### src/rtl/shift_sequencer.sv
// shift_sequencer
//   Multi-step controller for the 4-bit combinational shifter. It latches one
//   command (mode, repeat count, operand). It then applies the selected shifter
//   mode once per clock for `count` cycles, feeding each result back as the next
//   operand. The final value is presented on dout together with a one-cycle done
//   pulse.
//
//   Optional feature: define SHIFT_SEQ_ABORT_EN to add the `abort` input, which
//   cancels a running command (SHIFT state only) without a done pulse.
//
// Parameters:
//   COUNT_W  width of the repeat-count field (max shifts = 2^COUNT_W - 1)
//
// Ports:
//   clk      system clock, rising edge
//   rst      asynchronous, active-high reset
//   start    command strobe, sampled only in IDLE
//   mode     shifter mode for this command
//   count    number of shift steps (0 = pass din straight through)
//   din      initial operand
//   sh_a     operand to the shifter (tap of the data register)
//   sh_mode  mode to the shifter (tap of the latched mode register)
//   sh_r     shifter result, combinational from sh_a/sh_mode
//   abort    (SHIFT_SEQ_ABORT_EN only) cancel the running command
//   busy     high in SHIFT and DONE
//   done     one-cycle pulse, dout valid in the same cycle
//   dout     final result, held until the next command's done
module shift_sequencer #(
  parameter int COUNT_W = 3
) (
  input  logic               clk,
  input  logic               rst,
  input  logic               start,
  input  logic [2:0]         mode,
  input  logic [COUNT_W-1:0] count,
  input  logic [3:0]         din,
  output logic [3:0]         sh_a,
  output logic [2:0]         sh_mode,
  input  logic [3:0]         sh_r,
`ifdef SHIFT_SEQ_ABORT_EN
  input  logic               abort,
`endif
  output logic               busy,
  output logic               done,
  output logic [3:0]         dout
);

  typedef enum logic [1:0] {
    IDLE  = 2'd0,
    SHIFT = 2'd1,
    DONE  = 2'd2
  } state_t;

  state_t             state;
  logic [3:0]         data;
  logic [2:0]         mode_r;
  logic [COUNT_W-1:0] cnt;

  // The shifter sees the registers directly; its result comes back on sh_r
  // within the same cycle.
  assign sh_a    = data;
  assign sh_mode = mode_r;

  always_ff @(posedge clk or posedge rst) begin
    if (rst) begin
      state  <= IDLE;
      data   <= '0;
      mode_r <= '0;
      cnt    <= '0;
      dout   <= '0;
      busy   <= 1'b0;
      done   <= 1'b0;
    end else begin
      done <= 1'b0;
      case (state)
        IDLE: begin
          if (start) begin
            data   <= din;
            mode_r <= mode;
            cnt    <= count;
            busy   <= 1'b1;
            if (count != '0) begin
              state <= SHIFT;
            end else begin
              // Zero-length command: skip SHIFT, the operand is the result.
              state <= DONE;
              done  <= 1'b1;
              dout  <= din;
            end
          end
        end

        SHIFT: begin
`ifdef SHIFT_SEQ_ABORT_EN
          if (abort) begin
            // Cancel wins over the final-step exit; dout keeps the last result.
            state <= IDLE;
            cnt   <= '0;
            busy  <= 1'b0;
          end else
`endif
          begin
            data <= sh_r;
            cnt  <= cnt - COUNT_W'(1);
            // Exit on cnt == 1 so the counter never wraps; dout captures the
            // final shifter result so it is valid alongside done.
            if (cnt == COUNT_W'(1)) begin
              state <= DONE;
              done  <= 1'b1;
              dout  <= sh_r;
            end
          end
        end

        DONE: begin
          state <= IDLE;
          busy  <= 1'b0;
        end

        default: begin
          state <= IDLE;
          busy  <= 1'b0;
        end
      endcase
    end
  end

endmodule

### config.mk
export PLATFORM = ihp-sg13g2
export DESIGN_NAME = shift_sequencer
export DESIGN_NICKNAME = d
export VERILOG_FILES = /design/src/rtl/shift_sequencer.sv
export SDC_FILE = /design/constraint.sdc
export NUM_CORES = 1
export LEC_CHECK = 0
export BUFFER_PORTS_ARGS = -buffer_cell sg13g2_buf_2
export CORE_AREA = 20 20 83 86
export DETAILED_ROUTE_END_ITERATION = 10
export DIE_AREA = 0 0 103 106
export GPL_ROUTABILITY_DRIVEN = 0
export PLACE_DENSITY_LB_ADDON = 0.05
export SYNTH_ARGS = -nofsm -noshare
export SYNTH_HDL_FRONTEND = slang
export SYNTH_SLANG_ARGS = --single-unit
export TNS_END_PERCENT = 5
### constraint.sdc
create_clock -name clk -period 1.05 [get_ports clk]
set_input_delay 0.21 -clock clk [delete_from_list [all_inputs] [get_ports clk]]
set_output_delay 0.21 -clock clk [all_outputs]
set_load 0.005 [all_outputs]
==> results.md, run 1 <==
| Metric | This run |
|---|---|
| Outcome | finished, final reports clean |
| Filler Cells Inserted | 239 |
| Crit Path Max Fanout | 6 |
| Metal4 usage | 0% |
| Number of core rows | 16 |
| Number of storage elements in the synthesis netlist | 18 |
| Layout net count | 152 |
| Final Cycle Share | 91.1% |
| Max Freq | 1.05 GHz |
| Number of nets produced by synthesis | 106 |
| Clock root buffer master | sg13g2_buf_2 |
| Setup TNS after final layout | 0 ps |
| P_leak | 120 nW |
| Max-capacitance violation count | 0 |
| Power density cells | 1310 mW/mm^2 |
| Number of I/O pins | 30 |
| Fraction of final layout cells sized beyond drive strength 1 | 32.6% |
| Crit path time final | 956 ps |
| Antenna Violating Nets Remaining | 0 |
| Post-synthesis cell type with the largest combined area | sg13g2_dfrbpq_1 |
| Total via count in the routed design | 784 |
| Final hold vios | 0 |
| Setup WS post-layout | 93.7 ps |
| Predominant post-synthesis flop cell | sg13g2_dfrbpq_1 |
| Endpoint arrival time on the critical path | 1020 ps |
| Count of different cell masters after synthesis | 24 |
| 1st-iter DRT viols | 57 |
| Setup Slack @ Placement | 1.68 ps |
| Post-synth design cell area | 0.00159 mm^2 |
| Postcts setup bufs | 0 |
| Number of gates resized after cts | 0 |
| Initial core utilization | 42.3% |
| Number of inserted diodes | 0 |
| Largest cells by area after synthesis | sg13g2_dfrbpq_1 (55%), sg13g2_o21ai_1 (6.8%), sg13g2_inv_1 (4.8%) |
| Post-synthesis to final-layout area growth | 23.4% |
| Transition at the pin with the smallest max-transition slack | 204 ps |
| Pin count of the biggest net entering global routing | 9 |
| Overflow left after global routing | 0 |
| Wire per inst | 25.0 um |
| Worst-skew pair later-pin latency | 190 ps |
| Maximum VDD drop | 8750 uV |
| HP Class | primary input to register |
| Height of the chip | 106 um |
| Final setup skew | 4.14 ps |
| Cell seen most often among critical-path stages | sg13g2_o21ai_1 |
| Largest stage delay on the critical path | 270 ps |
| Core footprint | 0.00377 mm^2 |
| Most instantiated library cell after synthesis | sg13g2_dfrbpq_1 |
| Clk slew on worst S/H paths | 60 ps |
| Max-slew violation count | 0 |
| Cells after Synth | 89 |
| Warnings, synthesis | 1 |
| Initial antenna violation count | 0 |
| GRT Total Usage | 4.62% |
| Relative max-transition margin | 91.8% |
| Unrepaired setup endpoints after global routing | no |
| Via count of the first global-routing pass | 834 |
| Busiest grt layer | Metal2 |
| Total routed wirelength | 3.38 mm |
| Area enclosed by the die boundary | 0.0109 mm^2 |
| Count of unresolved DRC violations after routing | 0 |
| Number of max-fanout violations in the final report | 0 |
| Num tapcells | 0 |
| Cell with the biggest individual delay on the critical path | sg13g2_dfrbpq_1 |
| Type of the worst setup path | register to register |
| Endpoint kind of the worst setup timing path | register |
| Global-route wire length before repair | 5.31 mm |
| Number of optimization iterations in the first detailed-route pass | 4 |
| Count of H-tree levels built during CTS | 2 |
| # setup viols final | 0 |
| Die Span X | 103 um |
| Metal2 usage in global routing | 11.6% |
| Critical path required time | 1120 ps |
| Post-synth top area share | 55.3% |
| Metal3 Usage GRT | 7.50% |
| CP cell instances | buf_1 > o21ai_1 > buf_2 > nand2_1 > o21ai_1 |
| Maximum root-to-sink buffer count | 2 |
| Most frequent cells after synthesis | sg13g2_dfrbpq_1 (18), sg13g2_inv_1 (14), sg13g2_o21ai_1 (12), sg13g2_a22oi_1 (5), sg13g2_nor3_1 (5) |
| Number of hold buffers added after cts | 0 |
| Number of clock sinks seen by CTS | 18 |
| Amount of wire on Metal4 after detailed routing | 47 um |
| Vias per cell | 5.81 |
| Wl on Metal2 | 1.81 mm |
| Metal3 wire len | 1.52 mm |
| Proportion of synthesized chip area in sequential cells | 55.3% |
| Number of clock buffers inserted by TritonCTS | 5 |
| Synthesized area divided by synthesized cell count | 17.9 um^2 |
| Detailed placer's ending HPWL | 2.69 mm |
| Nature of the critical path startpoint | register |
| # port buffers | 29 |
| CTS tree | done |
-- cell families (layout without fill, tap and decap cells) --
kind of cell	count (synthesis)	count (layout)	synth area share, %
simple gates	24	24	14.6
mux	3	3	3.41
compound gates	26	26	16.9
buf+inv	18	64	9.79
flops	18	18	55.3
-- routing by layer --
metal	vias up	share of wire, %
Metal1	412	-
Metal5	-	0.030
Metal3	15	45
Metal2	355	54
Metal4	2	1.4
-- through the flow --
step	hold WS [ps]	power (mW)	utilization [%]	cells	cell area, um^2
floorplan	270	2.03	-	89	1590
global placement	277	2.32	50.0	127	1890
detailed placement	280	2.34	50.0	127	1890
CTS	192	2.59	51.5	134	1950
global route	179	2.77	52.2	135	1970
finish	200	2.59	52.2	135	1970
-- area by class of cell --
type                            count  area (um^2)  share of cell area (%)
Timing Repair Buffer               42          379                    19.3
Sequential cell                    18          882                    44.8
Inverter                           15         94.3                    4.79
Clock buffer                        5         45.4                    2.30
Clock inverter                      2         10.9                   0.553
Multi-Input combinational cell     53          557                    28.3
-- state kept, by name (all words and copies together) (netlist names) --
register,flops
sh_a,4
done,1
state,2
cnt,3
sh_mode,3
dout,4
busy,1
-- critical path: cells and delay by family (launching register included) --
| kind | cells | cell delay (ps) |
|---|---|---|
| buffers and inverters | 2 | 300 |
| AOI/OAI and AO/OA | 2 | 200 |
| DFF | 1 | 270 |
| and+or+nand+nor | 1 | 70 |
-- cell usage in the layout, fill, tap and decap left out, drive strengths merged --
cell    synthesis  routed
a21o            1       1
a21oi           4       4
a221oi          4       4
a22oi           5       5
and2            1       1
and3            1       1
buf             3      47
dfrbpq         18      18
inv            15      17
mux2            3       3
nand2           4       4
nand2b          3       3
nand3           1       1
nor2            4       4
nor2b           2       2
nor3            5       5
nor4            1       1
o21ai          12      12
or2             2       2
-- power by group --
group	internal, mW	switching [mW]
registers	1.38	0.140
clock network	0.100	0.154
logic	0.426	0.391
total	1.90	0.685
-- final timing paths --
| path | startpoint | to | slack [ps] | cells after the start |
|---|---|---|---|---|
| setup / recovery | state[0] | sh_a[1] | 90 | 5 |
| max in group asynchronous | rst | state[1] | 500 | 3 |
| hold / removal | sh_r[2] | dout[2] | 200 | 3 |
| setup reg to reg | state[0] | sh_a[1] | 90 | 5 |
| hold reg to reg | sh_a[0] | sh_a[0] | 290 | 2 |
| min in group asynchronous | rst | done | 360 | 2 |
Power figures use the tool's default switching activity.
==> inputs of run 2 (changes only) <==
--- a/config.mk
+++ b/config.mk
@@ -10,6 +10,7 @@
 export DETAILED_ROUTE_END_ITERATION = 10
 export DIE_AREA = 0 0 103 106
 export GPL_ROUTABILITY_DRIVEN = 0
+export MAX_ROUTING_LAYER = Metal4
 export PLACE_DENSITY_LB_ADDON = 0.05
 export SYNTH_ARGS = -nofsm -noshare
 export SYNTH_HDL_FRONTEND = slang
==> run 2 against run 1 <==
- first-iteration DRC count down 18%
- clock power about the same
- die area unchanged
- utilization unchanged
- total power down 0.26%
- sequential power about the same
==> results.md, run 2 (synthesized netlist as in run 1, its figures left out) <==
| Metric | This run | Change |
|---|---|---|
| Global-route wire length before repair | 5.31 mm | unchanged |
| Area enclosed by the die boundary | 0.0109 mm^2 | unchanged |
| Via count of the first global-routing pass | 839 | was 834 |
| Clock root buffer master | sg13g2_buf_2 | unchanged |
| Wire per inst | 24.8 um | was 25.0 um |
| Unrepaired setup endpoints after global routing | no | unchanged |
| Busiest grt layer | Metal2 | unchanged |
| Number of hold buffers added after cts | 0 | unchanged |
| Post-route cell area | 0.00197 mm^2 | unchanged |
| Pin count of the biggest net entering global routing | 9 | unchanged |
| Cell count after placement | 127 | unchanged |
| Area post-placement | 0.00189 mm^2 | unchanged |
| Layout net count | 152 | unchanged |
| Post-route insts no fill | 135 | unchanged |
| P_leak | 120 nW | unchanged |
| Max-slew violation count | 0 | unchanged |
| Metal4 usage | 0% | unchanged |
| # setup viols final | 0 | unchanged |
| Maximum VDD drop | 8750 uV | about the same |
| Setup Slack @ Placement | 1.68 ps | unchanged |
| Number of I/O pins | 30 | unchanged |
| Endpoint arrival time on the critical path | 1020 ps | about the same |
| Metal2 usage in global routing | 11.5% | was 11.6% |
| Overall power of the completed layout | 2.58 mW | was 2.59 mW |
| CTS tree | done | unchanged |
| Power density cells | 1310 mW/mm^2 | about the same |
| Post-synthesis to final-layout area growth | 23.4% | unchanged |
| Metal3 Usage GRT | 7.50% | unchanged |
| Crit Path Max Fanout | 6 | unchanged |
| Filler Cells Inserted | 239 | unchanged |
| Core footprint | 0.00377 mm^2 | unchanged |
| Crit path time final | 950 ps | was 956 ps |
| Number of max-fanout violations in the final report | 0 | unchanged |
| Maximum root-to-sink buffer count | 2 | unchanged |
| Outcome | finished, final reports clean | unchanged |
| Clk slew on worst S/H paths | 60 ps | about the same |
| Total routed wirelength | 3.35 mm | was 3.38 mm |
| 1st-iter DRT viols | 47 | was 57 |
| Type of the worst setup path | register to register | unchanged |
| Number of optimization iterations in the first detailed-route pass | 4 | unchanged |
| Largest stage delay on the critical path | 270 ps | about the same |
| Fraction of final layout cells sized beyond drive strength 1 | 32.6% | unchanged |
| Overflow left after global routing | 0 | unchanged |
| Endpoint kind of the worst setup timing path | register | unchanged |
| Total via count in the routed design | 771 | was 784 |
| GRT Total Usage | 6.48% | was 4.62% |
| Initial core utilization | 42.3% | unchanged |
| Cell seen most often among critical-path stages | sg13g2_o21ai_1 | unchanged |
| Final Cycle Share | 90.4% | was 91.1% |
| Count of unresolved DRC violations after routing | 0 | unchanged |
| Antenna Violating Nets Remaining | 0 | unchanged |
| Initial antenna violation count | 0 | unchanged |
| Critical path required time | 1120 ps | about the same |
| Cell with the biggest individual delay on the critical path | sg13g2_dfrbpq_1 | unchanged |
| Count of H-tree levels built during CTS | 2 | unchanged |
| Setup TNS after final layout | 0 ps | unchanged |
| # port buffers | 29 | unchanged |
| Die Span X | 103 um | unchanged |
| Number of clock buffers inserted by TritonCTS | 5 | unchanged |
| Final hold vios | 0 | unchanged |
| Minimum setup slack among reg-to-reg paths | 100 ps | was 90 ps |
| Commonest cells after routing, fill and taps aside | sg13g2_buf_2 (37), sg13g2_dfrbpq_1 (18), sg13g2_inv_1 (16), sg13g2_o21ai_1 (12), sg13g2_buf_1 (9) | unchanged |
| Postcts setup bufs | 0 | unchanged |
| Height of the chip | 106 um | unchanged |
| Most common cell after layout, fill and taps aside | sg13g2_buf_2 | unchanged |
| Number of inserted diodes | 0 | unchanged |
| Detailed placer's ending HPWL | 2.69 mm | unchanged |
| Transition at the pin with the smallest max-transition slack | 205 ps | was 204 ps |
| HP Class | primary input to register | unchanged |
| Relative max-transition margin | 91.8% | about the same |
| Num tapcells | 0 | unchanged |
| Max Freq | 1.05 GHz | about the same |
| Number of clock sinks seen by CTS | 18 | unchanged |
| Worst-skew pair later-pin latency | 190 ps | about the same |
| Number of gates resized after cts | 0 | unchanged |
| Max-capacitance violation count | 0 | unchanged |
| Number of core rows | 16 | unchanged |
| Vias per cell | 5.71 | was 5.81 |
| Final setup skew | 3.78 ps | was 4.14 ps |
| Setup WS post-layout | 100 ps | was 93.7 ps |
| Nature of the critical path startpoint | register | unchanged |
| CP cell instances | buf_1 > o21ai_1 > buf_2 > nand2_1 > o21ai_1 | unchanged |
## run 2: metal layers
| metal | wire length, um | vias to the layer above | share of wire, % |
|---|---|---|---|
| Metal5 | 0 | - | 0 |
| Metal4 | 70 | 0 | 2.1 |
| Metal3 | 1520 | 13 | 45 |
| Metal2 | 1750 | 347 | 52 |
| Metal1 | - | 411 | - |
## run 2: cell type report
class	instances	area [um^2]	area share [%]
inverters	15	94.3	4.79
repair buffers	42	379	19.3
flip-flops and latches	18	882	44.8
clock buffers	5	45.4	2.30
multi-input cells	53	557	28.3
clock inverters	2	10.9	0.553
## run 2: worst paths after layout
kind                            cells past startpoint     start  endpoint
max in group asynchronous                           3       rst  state[1]
worst min register to register                      2   sh_a[0]   sh_a[0]
worst min-delay path                                3   sh_r[2]   dout[2]
worst max register to register                      5  state[0]   sh_a[1]
min in group asynchronous                           2       rst      done
worst max-delay path                                5  state[0]   sh_a[1]
## run 2: critical path: cells and delay by family (launching register included)
family / cells / cell delay, ps
compound gates: 2 / 200
buf+inv: 2 / 290
flops: 1 / 270
simple gates: 1 / 60
## run 2: power by group
| group | internal [mW] | switching [mW] | total [mW] |
|---|---|---|---|
| combinational | 0.426 | 0.387 | 0.813 |
| clock | 0.100 | 0.153 | 0.254 |
| sequential | 1.38 | 0.139 | 1.51 |
| total | 1.90 | 0.679 | 2.58 |
## run 2: per-stage QoR
step	utilization [%]	hold WS, ps
CTS	51.5	192
floorplan	-	270
finish	52.2	200
detailed placement	50.0	280
global route	52.2	179
global placement	50.0	277
==> inputs of run 3 (changes only) <==
--- a/config.mk
+++ b/config.mk
@@ -7,11 +7,13 @@
 export LEC_CHECK = 0
 export BUFFER_PORTS_ARGS = -buffer_cell sg13g2_buf_2
 export CORE_AREA = 20 20 83 86
+export CTS_BUF_LIST = sg13g2_buf_16
 export DETAILED_ROUTE_END_ITERATION = 10
 export DIE_AREA = 0 0 103 106
 export GPL_ROUTABILITY_DRIVEN = 0
 export MAX_ROUTING_LAYER = Metal4
 export PLACE_DENSITY_LB_ADDON = 0.05
+export REMOVE_ABC_BUFFERS = 1
 export SYNTH_ARGS = -nofsm -noshare
 export SYNTH_HDL_FRONTEND = slang
 export SYNTH_SLANG_ARGS = --single-unit
==> run 3 against run 2 <==
- design area up 8.2%
- worst setup slack worse by 6.2 ps
- sequential cell count unchanged
- clock-buffer cell count unchanged
- sequential power about the same
- wire length up 1.8%
- maximum frequency down 0.65%
- register-to-register slack about the same
- sequential share of layout area down 3.4 points
- worst hold slack better by 66 ps
- combinational power down 1%
- highest routed layer unchanged
==> results.md, run 3 (synthesized netlist as in run 1, its figures left out) <==
| Metric | This run | Change |
|---|---|---|
| Outcome | finished, final reports clean | unchanged |
| Die Span X | 103 um | unchanged |
| Height of the chip | 106 um | unchanged |
| Maximum root-to-sink buffer count | 2 | unchanged |
| Num tapcells | 0 | unchanged |
| Number of max-fanout violations in the final report | 0 | unchanged |
| Clock root buffer master | sg13g2_buf_16 | was sg13g2_buf_2 |
| Worst flop-to-flop path endpoint | dout[2] | was sh_a[1] |
| # port buffers | 29 | unchanged |
| Area enclosed by the die boundary | 0.0109 mm^2 | unchanged |
| Endpoint arrival time on the critical path | 940 ps | was 1020 ps |
| Overflow left after global routing | 0 | unchanged |
| Type of the worst setup path | register to register | unchanged |
| Number of inserted diodes | 0 | unchanged |
| Number of cells on the worst hold path | 3 | unchanged |
| Transition at the pin with the smallest max-transition slack | 203 ps | was 205 ps |
| Antenna Violating Nets Remaining | 0 | unchanged |
| Amount of wire on Metal4 after detailed routing | 4 um | was 70 um |
| Relative max-transition margin | 91.9% | was 91.8% |
| Crit path time final | 956 ps | was 950 ps |
| Core footprint | 0.00377 mm^2 | unchanged |
| Endpoint kind of the worst setup timing path | register | unchanged |
| Critical path required time | 1040 ps | was 1120 ps |
| Minimum setup slack among reg-to-reg paths | 90 ps | was 100 ps |
| Post-synthesis to final-layout area growth | 33.6% | was 23.4% |
| Wl on Metal2 | 1.85 mm | was 1.75 mm |
| Metal3 wire len | 1.55 mm | was 1.52 mm |
| GRT Total Usage | 6.69% | was 6.48% |
| Pin count of the biggest net entering global routing | 9 | unchanged |
| Clk slew on worst S/H paths | 20 ps | was 60 ps |
| Layout net count | 152 | unchanged |
| P_leak | 115 nW | was 120 nW |
| Filler Cells Inserted | 227 | was 239 |
| Number of I/O pins | 30 | unchanged |
| Detailed placer's ending HPWL | 2.77 mm | was 2.69 mm |
| Number of clock sinks seen by CTS | 18 | unchanged |
| HP Class | primary input to register | unchanged |
| Post-route insts no fill | 135 | unchanged |
| Total routed wirelength | 3.41 mm | was 3.35 mm |
| Postcts setup bufs | 0 | unchanged |
| Most common cell after layout, fill and taps aside | sg13g2_buf_2 | unchanged |
| Via count of the first global-routing pass | 843 | was 839 |
| Max-slew violation count | 0 | unchanged |
| Global-route wire length before repair | 5.49 mm | was 5.31 mm |
| Largest stage delay on the critical path | 290 ps | was 270 ps |
| Initial core utilization | 42.3% | unchanged |
| CTS tree | done | unchanged |
| Vias per cell | 5.60 | was 5.71 |
| Final hold vios | 0 | unchanged |
| Cells on worst reg2reg path | 5 | unchanged |
| Fraction of final layout cells sized beyond drive strength 1 | 30.4% | was 32.6% |
| Max-capacitance violation count | 0 | unchanged |
| Nature of the critical path startpoint | register | unchanged |
| Origin of the critical flop-to-flop path | state[0] | unchanged |
| Worst-skew pair later-pin latency | 130 ps | was 190 ps |
| Final Cycle Share | 91.0% | was 90.4% |
| CP cell instances | inv_8 > nor4_2 > buf_1 > nor3_1 > a221oi_1 | was buf_1 > o21ai_1 > buf_2 > nand2_1 > o21ai_1 |
| Crit Path Max Fanout | 7 | was 6 |
| Number of optimization iterations in the first detailed-route pass | 4 | unchanged |
| Max Freq | 1.05 GHz | about the same |
| Start point of the worst min-delay path | din[3] | was sh_r[2] |
| Maximum VDD drop | 13800 uV | was 8750 uV |
| Unrepaired setup endpoints after global routing | no | unchanged |
| 1st-iter DRT viols | 18 | was 47 |
| Number of core rows | 16 | unchanged |
| Initial antenna violation count | 0 | unchanged |
| Final setup skew | 1.18 ps | was 3.78 ps |
| # setup viols final | 0 | unchanged |
| Total via count in the routed design | 756 | was 771 |
| Wire per inst | 25.2 um | was 24.8 um |
| Count of H-tree levels built during CTS | 2 | unchanged |
| Number of gates resized after cts | 0 | unchanged |
| Count of unresolved DRC violations after routing | 0 | unchanged |
| Number of clock buffers inserted by TritonCTS | 5 | unchanged |
| Cell count after placement | 128 | was 127 |
| Cell with the biggest individual delay on the critical path | sg13g2_dfrbpq_1 | unchanged |
| Commonest cells after routing, fill and taps aside | sg13g2_buf_2 (30), sg13g2_dfrbpq_1 (18), sg13g2_inv_1 (16), sg13g2_o21ai_1 (12), sg13g2_buf_1 (12) | was sg13g2_buf_2 (37), sg13g2_dfrbpq_1 (18), sg13g2_inv_1 (16), sg13g2_o21ai_1 (12), sg13g2_buf_1 (9) |
| Number of hold buffers added after cts | 0 | unchanged |
| Setup TNS after final layout | 0 ps | unchanged |
| Power density cells | 1530 mW/mm^2 | was 1310 mW/mm^2 |
| Hold Path End | dout[3] | was dout[2] |
[run 3: changes by cell type in the layout (fill, tap and decap cells not counted)]
cell	delta
sg13g2_buf_16	+5
sg13g2_buf_8	-1
sg13g2_buf_2	-7
sg13g2_buf_1	+3
[run 3: cell type report]
class                   instances  area (um^2)  area share, %
flip-flops and latches         18          882           41.4
multi-input cells              53          557           26.1
repair buffers                 42          359           16.9
clock buffers                   5          227           10.6
inverters                      15         94.3           4.43
clock inverters                 2         10.9          0.511
[run 3: critical path, delay by kind of cell (launching register included)]
family | cells | cell delay (ps)
DFF | 1 | 290
buffers and inverters | 2 | 230
and+or+nand+nor | 2 | 200
AOI/OAI and AO/OA | 1 | 90
[run 3: how the worst max path moves through the flow]
stage | start | to | slack, ps
floorplan | state[0] | dout[0] | 130
global placement | count[2] | dout[0] | 50
detailed placement | count[2] | dout[3] | 20
CTS | state[0] | dout[2] | 90
global route | state[0] | dout[3] | 10
finish | state[0] | dout[2] | 90
[run 3: layer usage]
layer	vias to the layer above	share of wire (%)	GRT usage, %
Metal5	-	0	-
Metal4	0	0.12	0
Metal3	2	46	7.44
Metal2	343	54	12.3
Metal1	411	-	-
[run 3: through the flow]
step	power (mW)	utilization (%)	hold WS [ps]	setup slack, ps	cell area, um^2
2_1_floorplan	1.94	-	270	129	1530
3_3_place_gp	2.33	50.1	274	54.3	1890
3_5_place_dp	2.34	50.1	276	21.3	1890
4_1_cts	3.29	56.4	262	92.1	2130
5_1_grt	3.44	56.4	267	12.8	2130
6_report	3.26	56.4	266	94.3	2130
[run 3: power by group]
group / total [mW] / internal, mW / switching, mW
clock: 0.934 / 0.698 / 0.236
sequential: 1.53 / 1.38 / 0.142
combinational: 0.802 / 0.405 / 0.397
